The PDK used here is IHP SG13G2 with a modified .lib file: the timing, capacitance and power values were changed, while the .lef, .gds and wire RC files are unchanged. All results below are for the modified .lib, and differ from what the original PDK gives.

**src/rtl/countdown_timer_8bit_pkg.sv**
```systemverilog
// rtl/countdown_timer_8bit_pkg.sv - shared types and constants for the 8-bit countdown timer
package countdown_timer_8bit_pkg;

  localparam int DEFAULT_WIDTH = 8;

  typedef enum logic {
    ST_IDLE = 1'b0,
    ST_RUN  = 1'b1
  } timer_state_e;

endpackage

```
**src/rtl/countdown_timer_8bit.sv**
```systemverilog
// rtl/countdown_timer_8bit.sv - loadable down-counter with load handshake, auto-reload and expiry pulse
module countdown_timer_8bit
  import countdown_timer_8bit_pkg::*;
#(
  parameter int WIDTH = DEFAULT_WIDTH
) (
  input  logic             clk,
  input  logic             rst_n,
  input  logic             load_valid,
  input  logic [WIDTH-1:0] load_value,
  input  logic             auto_reload,
  output logic             load_ready,
  input  logic             enable,
  input  logic             abort,
  output logic [WIDTH-1:0] count,
  output logic             busy,
  output logic             expired,
  output logic [WIDTH-1:0] expire_cnt
);

  timer_state_e     state;
  logic [WIDTH-1:0] reload_reg;
  logic             mode;

  // Handshake flags come straight from the state register, never from load_valid.
  assign load_ready = (state == ST_IDLE);
  assign busy       = (state == ST_RUN);

  always_ff @(posedge clk or negedge rst_n) begin
    if (!rst_n) begin
      state      <= ST_IDLE;
      count      <= '0;
      reload_reg <= '0;
      mode       <= 1'b0;
      expired    <= 1'b0;
      expire_cnt <= '0;
    end else begin
      expired <= 1'b0;
      case (state)
        ST_IDLE: begin
          if (load_valid) begin
            count      <= load_value;
            reload_reg <= load_value;
            mode       <= auto_reload;
            expire_cnt <= '0;
            state      <= ST_RUN;
          end
        end
        ST_RUN: begin
          // Abort wins over a terminal event in the same cycle and freezes count.
          if (abort) begin
            state <= ST_IDLE;
          end else if (enable) begin
            if (count != '0) begin
              count <= count - 1'b1;
            end else begin
              expired <= 1'b1;
              if (expire_cnt != {WIDTH{1'b1}}) begin
                expire_cnt <= expire_cnt + 1'b1;
              end
              if (mode) begin
                count <= reload_reg;
              end else begin
                state <= ST_IDLE;
              end
            end
          end
        end
        default: state <= ST_IDLE;
      endcase
    end
  end

endmodule

```
**config.mk**
```make
export PLATFORM = ihp-sg13g2
export DESIGN_NAME = countdown_timer_8bit
export DESIGN_NICKNAME = d
export VERILOG_FILES = /design/src/rtl/countdown_timer_8bit_pkg.sv /design/src/rtl/countdown_timer_8bit.sv
export SDC_FILE = /design/constraint.sdc
export NUM_CORES = 1
export LEC_CHECK = 0
export BUFFER_PORTS_ARGS = -buffer_cell sg13g2_buf_2
export CORE_ASPECT_RATIO = 0.8
export CORE_MARGIN = 25
export CORE_UTILIZATION = 40
export DETAILED_ROUTE_END_ITERATION = 10
export GPL_ROUTABILITY_DRIVEN = 0
export LIB_FILES = /design/modified/sg13g2_stdcell_typ_1p20V_25C.lib
export MAX_ROUTING_LAYER = Metal4
export SLEW_MARGIN = 20
export SYNTH_ARGS = -nofsm -noshare
export SYNTH_HDL_FRONTEND = slang
export SYNTH_SLANG_ARGS = --single-unit
```
**constraint.sdc**
```tcl
create_clock -name clk -period 2 [get_ports clk]
set_input_delay 0.4 -clock clk [delete_from_list [all_inputs] [get_ports clk]]
set_output_delay 0.4 -clock clk [all_outputs]
set_load 0.01 [all_outputs]
```
**ihp-sg13g2_excerpts/config.mk**
```make
# Excerpt of ihp-sg13g2/config.mk
# The design's config.mk overrides what is set with ?=.
export DONT_USE_CELLS += \
sg13g2_lgcp_1 \
sg13g2_sighold \
sg13g2_slgcp_1 \
sg13g2_dfrbp_2
export IO_PLACER_V ?= Metal2
export IO_PLACER_H ?= Metal3
export CORE_MARGIN ?= 17.5
export PLACE_DENSITY ?= 0.65
export MIN_ROUTING_LAYER    ?= Metal2
export MAX_ROUTING_LAYER    ?= Metal5
```
**ihp-sg13g2_excerpts/tech.lef**
```lef
# Excerpt of ihp-sg13g2/lef/sg13g2_tech.lef
LAYER Metal1
  TYPE ROUTING ;
  DIRECTION HORIZONTAL ;
  PITCH 0.42 ;
  WIDTH 0.16 ;
END Metal1
LAYER Metal2
  TYPE ROUTING ;
  DIRECTION VERTICAL ;
  PITCH 0.48 ;
  WIDTH 0.20 ;
END Metal2
LAYER Metal3
  TYPE ROUTING ;
  DIRECTION HORIZONTAL ;
  PITCH 0.42 ;
  WIDTH 0.20 ;
END Metal3
LAYER Metal4
  TYPE ROUTING ;
  DIRECTION VERTICAL ;
  PITCH 0.48 ;
  WIDTH 0.20 ;
END Metal4
LAYER Metal5
  TYPE ROUTING ;
  DIRECTION HORIZONTAL ;
  PITCH 0.42 ;
  WIDTH 0.20 ;
END Metal5
# Excerpt of ihp-sg13g2/lef/sg13g2_stdcell.lef
SITE CoreSite
  CLASS CORE ;
  SIZE 0.48 BY 3.78 ;
END CoreSite
```
**ihp-sg13g2_excerpts/setRC.tcl**
```tcl
# Excerpt of ihp-sg13g2/setRC.tcl
# kohm/um and pF/um, for estimates until the routed wires are extracted.
set_layer_rc -layer Metal2 -resistance 2.53519E-03 -capacitance 1.69121E-04
set_layer_rc -layer Metal3 -resistance 1.54329E-03 -capacitance 1.82832E-04
set_layer_rc -layer Metal4 -resistance 6.31424E-04 -capacitance 1.66454E-04
set_layer_rc -layer Metal5 -resistance 6.84051E-04 -capacitance 8.57431E-05
set_wire_rc -signal -resistance 2.07259E-03 -capacitance 1.73072E-04
set_wire_rc -clock -resistance 2.48603E-03 -capacitance 1.44812E-04
```
**ihp-sg13g2_excerpts/modified/cells.lib**
```liberty
/* modified .lib (not the original values) */
/* An excerpt, not the whole library; the values are the modified ones that the flow read. Cells:
   for some kinds of gate, the type with the most total area after synthesis of the first run. Some
   cells of the worst setup path after layout of the first run are included. Some of that path's
   arcs have their delay table, with only the index points near the path's slews and loads. Of an
   arc's conditions, only those that set its delay on the path are kept. The other tables are
   samples, cut to their first index points. Other cells, attributes and tables are omitted. */
/* /design/modified/sg13g2_stdcell_typ_1p20V_25C.lib (modified) */
library (sg13g2_stdcell_typ_1p20V_25C) {
  delay_model : table_lookup;
  capacitive_load_unit (1,pf);
  leakage_power_unit : "1pW";
  time_unit : "1ns";
  voltage_unit : "1V";
  input_threshold_pct_fall : 50;
  input_threshold_pct_rise : 50;
  nom_voltage : 1.2;
  output_threshold_pct_fall : 50;
  output_threshold_pct_rise : 50;
  slew_lower_threshold_pct_fall : 20;
  slew_lower_threshold_pct_rise : 20;
  slew_upper_threshold_pct_fall : 80;
  slew_upper_threshold_pct_rise : 80;
  power_lut_template (POWER_7x7ds1) {
    variable_1 : input_transition_time;
    variable_2 : total_output_net_capacitance;
  }
  lu_table_template (TIMING_DELAY_7x7ds1) {
    variable_1 : input_net_transition;
    variable_2 : total_output_net_capacitance;
  }
  power_lut_template (passive_POWER_7x1ds1) {
    variable_1 : input_transition_time;
  }
  cell (sg13g2_a21oi_1) {
    area : 9.072;
    cell_leakage_power : 120.201;
    pin (Y) {
      direction : "output";
      function : "!((A1*A2)+B1)";
      max_capacitance : 0.3;
      timing () {
        related_pin : "B1";
        timing_sense : negative_unate;
        timing_type : combinational;
        when : "(A1 * !A2)";
        cell_fall (TIMING_DELAY_7x7ds1) {
          index_1 ("0.174, 0.3294");
          index_2 ("0.001, 0.0234");
          values ( \
            "0.0417318, 0.116264", \
            "0.0529227, 0.155067" \
          );
        }
      }
      internal_power () {
        related_pin : "B1";
        rise_power (POWER_7x7ds1) {
          index_1 ("0.0186, 0.0966");
          index_2 ("0.001, 0.0234, 0.039");
          values ( \
            "0.00123468, 0.00148102, 0.0014583", \
            "0.00120195, 0.00134401, 0.00137045" \
          );
        }
      }
    }
    pin (A1) {
      direction : "input";
      capacitance : 0.00244128;
    }
    pin (A2) {
      direction : "input";
      capacitance : 0.00247009;
    }
    pin (B1) {
      direction : "input";
      capacitance : 0.00233141;
    }
  }
  cell (sg13g2_and2_1) {
    area : 9.072;
    cell_leakage_power : 225.68;
    pin (X) {
      direction : "output";
      function : "(A*B)";
      max_capacitance : 0.3;
      timing () {
        related_pin : "A";
        timing_sense : positive_unate;
        timing_type : combinational;
        cell_rise (TIMING_DELAY_7x7ds1) {
          index_1 ("0.0186, 0.0966");
          index_2 ("0.001, 0.0234");
          values ( \
            "0.0391155, 0.0796984", \
            "0.0581074, 0.0992645" \
          );
        }
      }
    }
    pin (A) {
      direction : "input";
      capacitance : 0.00211032;
    }
    pin (B) {
      direction : "input";
      capacitance : 0.00210498;
    }
  }
  cell (sg13g2_buf_1) {
    area : 7.2576;
    pin (X) {
      direction : "output";
      function : "A";
      max_capacitance : 0.3;
      timing () {
        related_pin : "A";
        timing_sense : positive_unate;
        timing_type : combinational;
        cell_fall (TIMING_DELAY_7x7ds1) {
          index_1 ("0.0966, 0.174");
          index_2 ("0.001, 0.0234, 0.039, 0.0648");
          values ( \
            "0.0564177, 0.0938098, 0.116876, 0.154787", \
            "0.0695779, 0.107886, 0.131025, 0.169036" \
          );
        }
      }
    }
    pin (A) {
      direction : "input";
      capacitance : 0.00176544;
    }
  }
  cell (sg13g2_buf_2) {
    area : 9.072;
    pin (X) {
      direction : "output";
      function : "A";
      max_capacitance : 0.6;
      timing () {
        related_pin : "A";
        timing_sense : positive_unate;
        timing_type : combinational;
        cell_rise (TIMING_DELAY_7x7ds1) {
          index_1 ("0.0186, 0.0966, 0.174");
          index_2 ("0.001, 0.0468, 0.078");
          values ( \
            "0.0370051, 0.0832933, 0.112178", \
            "0.0617155, 0.108717, 0.13757", \
            "0.0777038, 0.125683, 0.154581" \
          );
        }
      }
    }
    pin (A) {
      direction : "input";
      capacitance : 0.00204302;
    }
  }
  cell (sg13g2_buf_4) {
    area : 14.5152;
    cell_leakage_power : 411.572;
    pin (X) {
      direction : "output";
      function : "A";
      max_capacitance : 1.2;
    }
    pin (A) {
      direction : "input";
      capacitance : 0.00288768;
    }
  }
  cell (sg13g2_dfrbpq_1) {
    area : 48.9888;
    cell_leakage_power : 566.673;
    pin (Q) {
      direction : "output";
      function : "IQ";
      max_capacitance : 0.3;
      timing () {
        related_pin : "CLK";
        timing_sense : non_unate;
        timing_type : rising_edge;
        cell_rise (TIMING_DELAY_7x7ds1) {
          index_1 ("0.0186, 0.0966, 0.174");
          index_2 ("0.001, 0.0234, 0.039");
          values ( \
            "0.154749, 0.21934, 0.262223", \
            "0.191944, 0.257105, 0.300103", \
            "0.217356, 0.282398, 0.325384" \
          );
        }
      }
    }
    pin (CLK) {
      direction : "input";
      capacitance : 0.00224344;
      internal_power () {
        rise_power (passive_POWER_7x1ds1) {
          index_1 ("0.0186, 0.0966, 0.174");
          values ( \
            "0.00706995, 0.00682272, 0.00683962" \
          );
        }
      }
    }
    pin (D) {
      direction : "input";
      capacitance : 0.00114989;
    }
    pin (RESET_B) {
      direction : "input";
      capacitance : 0.00412019;
    }
    ff (IQ,IQN) {
      clear : "RESET_B'";
      clocked_on : "CLK";
      next_state : "D";
    }
  }
  cell (sg13g2_inv_1) {
    area : 5.4432;
    cell_leakage_power : 119.706;
    pin (Y) {
      direction : "output";
      function : "!(A)";
      max_capacitance : 0.3;
      timing () {
        related_pin : "A";
        timing_sense : negative_unate;
        timing_type : combinational;
        cell_rise (TIMING_DELAY_7x7ds1) {
          index_1 ("0.0186, 0.0966, 0.174");
          index_2 ("0.001, 0.0234");
          values ( \
            "0.0158348, 0.0653706", \
            "0.0306717, 0.0980818", \
            "0.0380837, 0.123993" \
          );
        }
      }
    }
    pin (A) {
      direction : "input";
      capacitance : 0.00200722;
    }
  }
  cell (sg13g2_mux2_1) {
    area : 18.144;
    cell_leakage_power : 443.41;
    pin (X) {
      direction : "output";
      function : "(!S*A0)+(S*A1)";
      max_capacitance : 0.3;
      timing () {
        related_pin : "A0";
        timing_sense : positive_unate;
        timing_type : combinational;
        cell_rise (TIMING_DELAY_7x7ds1) {
          index_1 ("0.0186, 0.0966");
          index_2 ("0.001, 0.0234, 0.039");
          values ( \
            "0.0629876, 0.119291, 0.154682", \
            "0.0913016, 0.14787, 0.183338" \
          );
        }
      }
    }
    pin (A0) {
      direction : "input";
      capacitance : 0.00233566;
    }
    pin (A1) {
      direction : "input";
      capacitance : 0.00242307;
    }
    pin (S) {
      direction : "input";
      capacitance : 0.00424226;
    }
  }
  cell (sg13g2_nand2_1) {
    area : 7.2576;
    cell_leakage_power : 125.118;
    pin (Y) {
      direction : "output";
      function : "!(A*B)";
      max_capacitance : 0.3;
    }
    pin (A) {
      direction : "input";
      capacitance : 0.00204901;
    }
    pin (B) {
      direction : "input";
      capacitance : 0.00211447;
    }
  }
  cell (sg13g2_nand3_1) {
    area : 9.072;
    pin (Y) {
      direction : "output";
      function : "!(A*B*C)";
      max_capacitance : 0.3;
      timing () {
        related_pin : "C";
        timing_sense : negative_unate;
        timing_type : combinational;
        cell_rise (TIMING_DELAY_7x7ds1) {
          index_1 ("0.0186, 0.0966");
          index_2 ("0.001, 0.0234");
          values ( \
            "0.0279341, 0.0853457", \
            "0.0549607, 0.124237" \
          );
        }
      }
    }
    pin (A) {
      direction : "input";
      capacitance : 0.00204464;
    }
    pin (B) {
      direction : "input";
      capacitance : 0.00213674;
    }
    pin (C) {
      direction : "input";
      capacitance : 0.00211521;
    }
  }
  cell (sg13g2_nor2_1) {
    area : 7.2576;
    cell_leakage_power : 97.0205;
    pin (Y) {
      direction : "output";
      function : "!(A+B)";
      max_capacitance : 0.3;
    }
    pin (A) {
      direction : "input";
      capacitance : 0.00285824;
    }
    pin (B) {
      direction : "input";
      capacitance : 0.00274392;
    }
  }
  cell (sg13g2_nor2b_1) {
    area : 9.072;
    pin (Y) {
      direction : "output";
      function : "!(A+!B_N)";
      max_capacitance : 0.3;
      timing () {
        related_pin : "B_N";
        timing_sense : positive_unate;
        timing_type : combinational;
        cell_rise (TIMING_DELAY_7x7ds1) {
          index_1 ("0.0186, 0.0966, 0.174");
          index_2 ("0.0234, 0.039");
          values ( \
            "0.199135, 0.287134", \
            "0.232245, 0.320515", \
            "0.253551, 0.341789" \
          );
        }
      }
    }
    pin (A) {
      direction : "input";
      capacitance : 0.00274807;
    }
    pin (B_N) {
      direction : "input";
      capacitance : 0.00212997;
    }
  }
  cell (sg13g2_o21ai_1) {
    area : 9.072;
    cell_leakage_power : 220.354;
    pin (Y) {
      direction : "output";
      function : "!((A1+A2)*B1)";
      max_capacitance : 0.3;
      timing () {
        related_pin : "A1";
        timing_sense : negative_unate;
        timing_type : combinational;
        cell_rise (TIMING_DELAY_7x7ds1) {
          index_1 ("0.0186, 0.0966, 0.174");
          index_2 ("0.001, 0.0234");
          values ( \
            "0.05481, 0.183374", \
            "0.0781856, 0.209946", \
            "0.0933849, 0.232687" \
          );
        }
      }
      internal_power () {
        related_pin : "B1";
        rise_power (POWER_7x7ds1) {
          index_1 ("0.0186, 0.0966, 0.174");
          index_2 ("0.001, 0.0234");
          values ( \
            "0.00119104, 0.00155222", \
            "0.00108318, 0.00138622", \
            "0.00118746, 0.00128449" \
          );
        }
      }
    }
    pin (A1) {
      direction : "input";
      capacitance : 0.00310183;
    }
    pin (A2) {
      direction : "input";
      capacitance : 0.00307335;
    }
    pin (B1) {
      direction : "input";
      capacitance : 0.00295286;
    }
  }
  cell (sg13g2_or4_1) {
    area : 14.5152;
    cell_leakage_power : 142.725;
    pin (X) {
      direction : "output";
      function : "(A+B+C+D)";
      max_capacitance : 0.3;
      timing () {
        related_pin : "C";
        timing_sense : positive_unate;
        timing_type : combinational;
        cell_fall (TIMING_DELAY_7x7ds1) {
          index_1 ("0.0186, 0.0966, 0.174");
          index_2 ("0.001, 0.0234");
          values ( \
            "0.141302, 0.214945", \
            "0.163085, 0.237272", \
            "0.181246, 0.256159" \
          );
        }
      }
    }
    pin (A) {
      direction : "input";
      capacitance : 0.00191501;
    }
    pin (B) {
      direction : "input";
      capacitance : 0.00184789;
    }
    pin (C) {
      direction : "input";
      capacitance : 0.00182365;
    }
    pin (D) {
      direction : "input";
      capacitance : 0.00176289;
    }
  }
  cell (sg13g2_xnor2_1) {
    area : 14.5152;
    cell_leakage_power : 401.22;
    pin (Y) {
      direction : "output";
      function : "!(A^B)";
      max_capacitance : 0.3;
      timing () {
        related_pin : "A";
        timing_sense : non_unate;
        timing_type : combinational;
        cell_rise (TIMING_DELAY_7x7ds1) {
          index_1 ("0.0186, 0.0966");
          index_2 ("0.001, 0.0234, 0.039");
          values ( \
            "0.0516763, 0.177094, 0.26253", \
            "0.0778409, 0.207654, 0.293435" \
          );
        }
      }
    }
    pin (A) {
      direction : "input";
      capacitance : 0.00550935;
    }
    pin (B) {
      direction : "input";
      capacitance : 0.00498654;
    }
  }
}
```
Results with the modified .lib:
### Use of the excerpt's cells after synthesis of the first run

Instances and area
* dfrbpq_1: count 27, total area 1322.7 sq um
* o21ai_1: count 19, total area 172.4 sq um
* a21oi_1: count 14, total area 127.0 sq um
* mux2_1: count 7, total area 127.0 sq um
* nand2_1: count 12, total area 87.1 sq um
* nor2_1: count 8, total area 58.1 sq um
* nor2b_1: count 6, total area 54.4 sq um
* nand3_1: count 5, total area 45.4 sq um
* or4_1: count 3, total area 43.5 sq um
* and2_1: count 4, total area 36.3 sq um
* buf_4: count 2, total area 29.0 sq um
* inv_1: count 5, total area 27.2 sq um
* buf_1: count 3, total area 21.8 sq um
* xnor2_1: count 1, total area 14.5 sq um
* other types (13): count 37, total area 422.5 sq um
* total: count 153, total area 2588.8 sq um

### Worst setup path after layout of the first run, arc by arc

Extracted parasitics: loads include the wires, and delays are computed at the effective capacitance, not at the whole load.

* path type: in2reg
* arrival at the input port: 0.4000 ns

Arc by arc
* buf_2: timing arc A -> X, edge in and out rise -> rise, input wire delay 0.0001 ns, input slew 0.0001 ns, load 0.0090 pF, arc delay 0.0392 ns
* nor2b_1: timing arc B_N -> Y, edge in and out rise -> rise, input wire delay 0.0001 ns, input slew 0.0190 ns, load 0.0355 pF, arc delay 0.2671 ns
* a21oi_1: timing arc B1 -> Y, edge in and out rise -> fall, input wire delay 0.0002 ns, input slew 0.2958 ns, load 0.0201 pF, arc delay 0.1322 ns
* buf_1: timing arc A -> X, edge in and out fall -> fall, input wire delay 0.0002 ns, input slew 0.1067 ns, load 0.0283 pF, arc delay 0.1028 ns
* a21o_1: timing arc B1 -> X, edge in and out fall -> fall, input wire delay 0.0001 ns, input slew 0.0621 ns, load 0.0254 pF, arc delay 0.1329 ns
* or4_1: timing arc C -> X, edge in and out fall -> fall, input wire delay 0.0004 ns, input slew 0.0678 ns, load 0.0045 pF, arc delay 0.1666 ns
* nand3_1: timing arc C -> Y, edge in and out fall -> rise, input wire delay 0.0000 ns, input slew 0.0390 ns, load 0.0017 pF, arc delay 0.0369 ns

* arrival time: 1.2787 ns
* required time: 2.0076 ns
* slack: 0.7288 ns

Results with the modified .lib:
==> flow_summary.ini, run 1 <==
[run_status]
outcome = completed

[power_and_ir_drop]
vdd_drop_max_v = 0.00311
power_density_nw_per_um2 = 387
pleak_nw = 245

[drt]
wirelength_metal2_um = 2930
dr.first_iter.drc_count = 121
wl_metal3_um = 2540
num_vias = 1277
drt-vias-per-instance = 6.48
drt_pre_antenna_iters = 4
metal4WireLength_um = 118
drt-wirelength-per-cell_um = 28.4
post-route-drc-count = 0
drt-total-wl_um = 5590
drtAntennaViolNets = 0

[finish]
filler_cell_count = 362
layout.cells.most_common_list = sg13g2_buf_2, sg13g2_dfrbpq_1, sg13g2_o21ai_1
post_route_cells_drive_above_1_share = 0.218
final_common_cell = sg13g2_buf_2
design_area_um2 = 2980
seq_cell_area_um2 = 1320
final_net_count = 212
syn_to_final_growth_pct = 15.2
post-route-util = 0.491
multi_input_combinational_cell_area_um2 = 1170
antenna-diode-count = 0

[global_route]
gr-total-overflow = 0
grt_pass1_wl_um = 8760
grt_max_degree = 9
via_count_of_the_first_global_routing_pass = 1303
antenna_found_initial = 0
track_usage = 0.0659

[worst_hold_path]
min-delay-path-class = flip-flop to flip-flop
hold_path_startpoint = reload_reg[0]

[clock_network]
cts_tree = done
ctsRootBufferMaster = sg13g2_buf_4
cts_made_buffers = 5
clock_latency_ns = 0.12
post_cts.resized_instances = 0
cts_max_path_buffers = 2
numClockSinks = 27
postCtsHoldBufs = 0
post_cts.repair.setup_buffers = 0
ctsHtreeMaxLevel = 2
cts.clk_slew.worst_paths_ns = 0.03

[sta]
period_share = 0.636
timing.final.max_slew_violations = 0
finalHoldViolCount = 0
rsz0062_at_grt = no
fanout_violations = 0
finalWorstSetupSlack_ns = 0.729
final_critical_period_ns = 1.27
fin_tns_setup_ns = 0
hold_slack_ns = 0.272
timing.slew.headroom = 0.882
final-setup-viol-count = 0
timing.fmax_mhz = 787
worst_slew_pin_slew_ns = 0.296
skew_ns = 0.00430

[critical_path]
crit_path_start = load_valid
cp-end-kind = flip-flop
timing_worst_setup_path_type = primary input to flip-flop
worstSetupStartpointType = primary input
worst_path_largest_cell_delay_ns = 0.27
crit-reg2reg-capture = expire_cnt[3]
worst-r2r-cell-count = 5
path_cells = buf_2 > nor2b_1 > a21oi_1 > buf_1 > a21o_1 > or4_1 > nand3_1
reg2reg_slack_ns = 0.77
timing.critical_path.required_ns = 2.01
worstPathArrival_ns = 1.28
crit_slowest_cell = sg13g2_nor2b_1
crit_path_end = count[2]
critical_path.max_fanout = 8
start_of_the_worst_register_to_register_path = count[4]

[floorplan]
placement_rows = 18
die-width_um = 140
core_region_area_um2 = 6070
io_pins = 33
area_of_the_die_um2 = 17100
n_tap_cell = 0
initial_core_util = 0.426
chipHeight_um = 122

[logic_synthesis]
post_synth_inst_count = 153
seq_area_frac_synth = 0.511
syn_area_per_cell_um2 = 16.9
biggest_area_contributors_in_the_synthesized_netlist = sg13g2_dfrbpq_1, sg13g2_o21ai_1, sg13g2_a21oi_1, sg13g2_mux2_1, sg13g2_nand2_1
ys_seq_elements = 27
netlist.area_leader.share = 0.511
yosysWarningCount = 1
synth.distinct_cells = 27
yosys.area.top_type = sg13g2_dfrbpq_1
synthesis.area_um2 = 2590
synth.net_count = 167

[place]
hpwlAfterDp_um = 4350
placedInstanceArea_um2 = 2900
io_buffer_count = 32
place_ws_ns = 0.617

[flow_run]
maxCapViolCount = 0
## worst min-delay path by stage
stage	end	slack, ns	cells after the start
6_report	reload_reg[0]	0.27	2
5_1_grt	reload_reg[3]	0.29	2
4_1_cts	reload_reg[0]	0.27	2
3_5_place_dp	reload_reg[0]	0.26	2
3_3_place_gp	reload_reg[0]	0.26	2
2_1_floorplan	reload_reg[0]	0.25	2
## layout make-up
| cell class | instances | area share |
|---|---|---|
| Clock buffer | 6 | 0.0274 |
| Inverter | 5 | 0.00912 |
| Multi-Input combinational cell | 115 | 0.394 |
| Sequential cell | 27 | 0.443 |
| Timing Repair Buffer | 44 | 0.127 |
## through the flow
step	cells	power (W)
after CTS	197	0.00117
after global routing	197	0.00124
after global placement	191	0.000966
after floorplan	153	0.000821
final	197	0.00115
after detailed placement	191	0.000976
## worst max-delay path, delay by kind of cell
kind	cells	cell delay, ns
AND/OR/NAND/NOR	3	0.48
buffers and inverters	2	0.14
AO/OA/AOI/OAI	2	0.26
## cells in the mapped netlist, drive strengths merged
library cell  number
xnor2              1
nor4               4
nand2b             8
a21oi             14
nor2               8
a21o               2
or3                2
dlygate4sd2        1
o21ai             19
a22oi              8
mux2               7
nor2b              7
nor3               6
nand4              3
or4                4
and4               1
buf                5
nand2             12
dfrbpq            27
inv                5
and2               4
nand3              5
## per-layer routing
metal,vias to the layer above,part of all wire,global-route usage
Metal5,-,0,-
Metal4,0,0.021,0
Metal3,25,0.45,0.0737
Metal2,587,0.52,0.121
Metal1,665,-,-
## power breakdown
group | switching, W | internal [W]
combinational | 0.000170 | 0.000121
sequential | 0.0000942 | 0.000584
clock | 0.0000980 | 0.0000867
## kinds of logic after synthesis
group	count (synthesis)	share of synthesized area
buffers and inverters	11	0.0357
and+or+nand+nor	64	0.240
DFF	27	0.511
AOI/OAI and AO/OA	43	0.159
xor gates and xnor gates	1	0.00561
muxes	7	0.0491
Power figures use the tool's default switching activity.
==> inputs of run 2 (changes only) <==
clock period = 1.1 ns   (was 2 ns; I/O delays follow)
Results with the modified .lib:
==> run 2 against run 1 <==
  * Sequential power up 73%
  * Non-clock buffer count up 14
  * Largest power group unchanged
  * Wire length is 1.4% lower
  * Critical path depth unchanged
  * Global-route usage about the same
  * Cell area up 3.6%
  * Via count increased by 4.0%
  * Power grew 85%
  * Combinational power increased by 120%
  * Critical path type is now flip-flop to flip-flop
  * Sequential share of layout area down 1.5 points
==> flow_summary.ini, run 2 (synthesis gave the netlist of run 1 again) <==
[power_and_ir_drop]
vdd_drop_max_v = 0.00611
totalPowerFinal_w = 0.00214
clockPowerShare = 0.154
internal-power_w = 0.00147
pwr-share-comb = 0.296
net-switching-power_w = 0.000667
power_density_nw_per_um2 = 692
pleak_nw = 236
relative_contribution_of_sequential_cells_to_total_power = 0.549
switching_part_of_the_total = 0.312

[critical_path]
worst-path-buf-inv = 2
worstPathArrival_ns = 1.00
critical_path.top_delay_family = simple AND/OR/NAND/NOR gates
worstSetupStartpointType = flip-flop
path_cells = or4_2 > buf_1 > nor2b_2 > nand4_1 > buf_2 > or4_1 > nand3_1
crit_slowest_cell = sg13g2_dfrbpq_1
timing_worst_setup_path_type = flip-flop to flip-flop
critical_path.max_fanout = 6
cp-end-kind = flip-flop
worst_path_largest_cell_delay_ns = 0.20
timing.critical_path.required_ns = 1.10

[clock_network]
cts_made_buffers = 5
ctsHtreeMaxLevel = 2
cts_max_path_buffers = 2
ctsRootBufferMaster = sg13g2_buf_4
clock_latency_ns = 0.12
numClockSinks = 27
cts_tree = done
postCtsHoldBufs = 0
cts.clk_slew.worst_paths_ns = 0.03

[floorplan]
chipHeight_um = 122
n_tap_cell = 0
placement_rows = 18
die-width_um = 140
area_of_the_die_um2 = 17100
core_region_area_um2 = 6070
initial_core_util = 0.426
io_pins = 33

[drt]
wirelength_metal2_um = 2770
drt_pre_antenna_iters = 4
drt-total-wl_um = 5510
drtAntennaViolNets = 0
drt-vias-per-instance = 6.29
metal4WireLength_um = 63
wl_metal3_um = 2680
num_vias = 1328
dr.first_iter.drc_count = 53
post-route-drc-count = 0
drt-wirelength-per-cell_um = 26.1

[sta]
timing.slew.headroom = 0.930
fanout_violations = 0
finalHoldViolCount = 0
final-setup-viol-count = 0
rsz0062_at_grt = yes
period_share = 0.910
skew_ns = 0.00284
timing.fmax_mhz = 999
worst_slew_pin_slew_ns = 0.175
timing.final.max_slew_violations = 0
final_critical_period_ns = 1.00

[worst_hold_path]
min-delay-path-class = primary input to flip-flop

[finish]
multi_input_combinational_cell_area_um2 = 1170
final_common_cell = sg13g2_buf_2
antenna-diode-count = 0
final_net_count = 226
post-route-util = 0.509
layout.cells.most_common_list = sg13g2_buf_2, sg13g2_dfrbpq_1, sg13g2_buf_1
seq_cell_area_um2 = 1320
filler_cell_count = 363
syn_to_final_growth_pct = 19.4
post_route_cells_drive_above_1_share = 0.223

[place]
io_buffer_count = 32
hpwlAfterDp_um = 4430

[global_route]
grt_max_degree = 9
use_metal4 = 0
gr-total-overflow = 0
grt_pass1_wl_um = 8790
grt_use_metal3 = 0.0784
antenna_found_initial = 0
via_count_of_the_first_global_routing_pass = 1391
track_usage = 0.0656
globalRoute.busiestLayer = Metal2
grt_util_metal2 = 0.114

[flow_run]
maxCapViolCount = 0

[run_status]
outcome = completed
-- run 2: what timing repair did --
item,CTS,global route
gates resized for setup,0,2
setup endpoints to repair,0,9
setup buffers,0,2
-- run 2: stage by stage --
step | area (um^2) | hold slack (ns) | setup slack, ns | std cells | setup TNS (ns)
after global placement | 2990 | 0.262 | 0.0859 | 203 | 0
after detailed placement | 2990 | 0.264 | 0.0284 | 203 | 0
final | 3090 | 0.206 | 0.0986 | 211 | 0
after floorplan | 2590 | 0.249 | 0.0572 | 153 | 0
after CTS | 3070 | 0.201 | 0.0220 | 209 | 0
after global routing | 3090 | 0.197 | -0.00406 | 211 | -0.00406
-- run 2: worst paths after layout --
check                                   start  cells after the start  slack, ns            end
worst max-delay path                 count[1]                      7        0.1  expire_cnt[3]
worst max register to register       count[1]                      7        0.1  expire_cnt[3]
worst min-delay path                    abort                      2       0.21        expired
max in group asynchronous               rst_n                      3       0.57  reload_reg[5]
worst min register to register  expire_cnt[7]                      2       0.27  expire_cnt[7]
min in group asynchronous               rst_n                      1       0.26  expire_cnt[6]
-- run 2: metal layers --
layer	vias to the layer above	share of wire
Metal5	-	0
Metal4	0	0.011
Metal3	20	0.49
Metal2	615	0.50
Metal1	693	-
-- run 2: final cells by class --
cell class,count,share of cell area
flip-flops and latches,27,0.428
multi-input cells,115,0.380
repair buffers,58,0.157
clock buffers,6,0.0264
inverters,5,0.00880
-- run 2: power groups by stage --
stage | Combinational (W) | Sequential (W) | Clock (W)
floorplan | 0.000264 | 0.00123 | 0
global placement | 0.000635 | 0.00117 | 0
detailed placement | 0.000636 | 0.00118 | 0
CTS | 0.000645 | 0.00118 | 0.000345
global route | 0.000727 | 0.00120 | 0.000388
finish | 0.000634 | 0.00117 | 0.000330
==> inputs of run 3 (changes only) <==
CELL_PAD_IN_SITES_DETAIL_PLACEMENT = 1   (was unset)
CELL_PAD_IN_SITES_GLOBAL_PLACEMENT = 2   (was unset)
CORE_UTILIZATION = 32   (was 40)
HOLD_SLACK_MARGIN = 0.02   (was unset)
PLACE_DENSITY_LB_ADDON = 0.1   (was unset)
Results with the modified .lib:
==> run 3 against run 2 <==
  * First-iteration DRC count is 30% lower
  * Worst hold slack lost 0.0054 ns
  * Flip-flop and latch count unchanged
  * Clock power increased by 10%
  * Critical path depth stayed put
  * Combinational power up 3%
  * Count of clock-buffer cells in the layout did not move
  * Sequential power about the same
  * Worst setup slack worse by 0.016 ns
  * Power is 2.4% higher
  * Critical path type unchanged
==> flow_summary.ini, run 3 (synthesis gave the netlist of run 1 again) <==
[clock_network]
ctsRootBufferMaster = sg13g2_buf_4
cts_made_buffers = 5
ctsHtreeMaxLevel = 2
cts.clk_slew.worst_paths_ns = 0.03
postCtsHoldBufs = 0
cts_max_path_buffers = 2
post_cts.repair.setup_buffers = 0
post_cts.resized_instances = 0
numClockSinks = 27
clock_latency_ns = 0.12
cts_tree = done

[floorplan]
area_of_the_die_um2 = 19600
placement_rows = 20
n_tap_cell = 0
core_region_area_um2 = 7550
io_pins = 33
die-width_um = 151
chipHeight_um = 130
initial_core_util = 0.343

[critical_path]
timing.critical_path.required_ns = 1.11
crit_slowest_cell = sg13g2_or4_2
crit_path_end = expire_cnt[2]
crit-reg2reg-capture = expire_cnt[2]
worstPathArrival_ns = 1.03
crit_path_start = count[2]
reg2reg_slack_ns = 0.08
worst_path_largest_cell_delay_ns = 0.21
worst-r2r-cell-count = 7
critical_path.max_fanout = 6
worstSetupStartpointType = flip-flop
critical-path-top-cell-by-count = sg13g2_buf_1
path_cells = or4_2 > buf_1 > nor2b_2 > nand4_1 > buf_1 > mux2_1 > a21o_1
start_of_the_worst_register_to_register_path = count[2]
cp-end-kind = flip-flop
timing_worst_setup_path_type = flip-flop to flip-flop

[finish]
final_net_count = 231
post_route_cells_drive_above_1_share = 0.204
antenna-diode-count = 0
final_common_cell = sg13g2_buf_2
layout.cells.most_common_list = sg13g2_buf_2, sg13g2_buf_1, sg13g2_dfrbpq_1
syn_to_final_growth_pct = 20.6

[worst_hold_path]
min-delay-path-class = primary input to flip-flop

[sta]
fanout_violations = 0
timing.final.max_slew_violations = 0
hold_slack_ns = 0.201
final-setup-viol-count = 0
fin_tns_setup_ns = 0
worst_slew_pin_slew_ns = 0.188
rsz0062_at_grt = no
skew_ns = 0.00506
timing.fmax_mhz = 982
finalHoldViolCount = 0
final_critical_period_ns = 1.02
timing.slew.headroom = 0.925
period_share = 0.925

[power_and_ir_drop]
pleak_nw = 318
switching_part_of_the_total = 0.327
relative_contribution_of_sequential_cells_to_total_power = 0.536
clockPowerShare = 0.166
net-switching-power_w = 0.000717
internal-power_w = 0.00147
pwr-share-comb = 0.298
vdd_drop_max_v = 0.00410
power_density_nw_per_um2 = 701

[flow_run]
maxCapViolCount = 0

[drt]
drt-wirelength-per-cell_um = 29.9
num_vias = 1352
dr.first_iter.drc_count = 37
drt_pre_antenna_iters = 4
drt-vias-per-instance = 6.26
wl_metal3_um = 2990
wirelength_metal2_um = 3400
post-route-drc-count = 0
drtAntennaViolNets = 0
metal4WireLength_um = 56
drt-total-wl_um = 6450

[global_route]
grt_use_metal3 = 0.0746
gr-total-overflow = 0
use_metal4 = 0
track_usage = 0.0627
via_count_of_the_first_global_routing_pass = 1469
globalRoute.busiestLayer = Metal2
grt_util_metal2 = 0.111
antenna_found_initial = 0
grt_max_degree = 9
grt_pass1_wl_um = 10000

[run_status]
outcome = completed

[place]
hpwlAfterDp_um = 5090
io_buffer_count = 32
## run 3: changes by cell type in the layout (fill, tap and decap cells not counted), sizes merged
cell and change:
buf +5
## run 3: how the worst min path moves through the flow
stage / from / endpoint / slack [ns] / cells past startpoint
floorplan: reload_reg[0] / reload_reg[0] / 0.25 / 2
global placement: reload_reg[0] / reload_reg[0] / 0.26 / 2
detailed placement: reload_reg[0] / reload_reg[0] / 0.27 / 2
CTS: abort / expired / 0.20 / 2
global route: abort / expired / 0.19 / 2
finish: abort / expired / 0.20 / 2
## run 3: stage by stage
step | std cells | power, W | util | instance area, um^2 | worst slack, ns
after floorplan | 153 | 0.00149 | - | 2590 | 0.0572
after global placement | 208 | 0.00182 | 0.401 | 3020 | 0.0950
after global routing | 216 | 0.00236 | 0.414 | 3120 | 0.00287
after detailed placement | 208 | 0.00184 | 0.401 | 3020 | 0.0669
after CTS | 214 | 0.00222 | 0.412 | 3110 | 0.0545
final | 216 | 0.00219 | 0.414 | 3120 | 0.0821
## run 3: area by class of cell
class / count / area [um^2]
multi-input combinational: 115 / 1170
fill: 547 / 4430
sequential: 27 / 1320
clock buffer: 6 / 81.6
inverter: 5 / 27.2
timing repair buffer: 63 / 517
## run 3: metal layers
layer / vias to the layer above / share of wire
Metal1: 703 / -
Metal2: 638 / 0.53
Metal3: 11 / 0.46
Metal4: 0 / 0.0087
Metal5: - / 0
## run 3: critical path: cells and delay by family, from the launching register on
family	cells	cell delay, ns
DFF	1	0.19
buffers and inverters	2	0.15
muxes	1	0.11
AOI/OAI and AO/OA	1	0.09
and+or+nand+nor	3	0.36
## run 3: power by group through the flow
stage / clock, W / sequential, W / combinational (W)
CTS: 0.000380 / 0.00117 / 0.000665
global placement: 0 / 0.00117 / 0.000650
finish: 0.000364 / 0.00117 / 0.000652
detailed placement: 0 / 0.00118 / 0.000659
global route: 0.000422 / 0.00120 / 0.000743
floorplan: 0 / 0.00123 / 0.000264
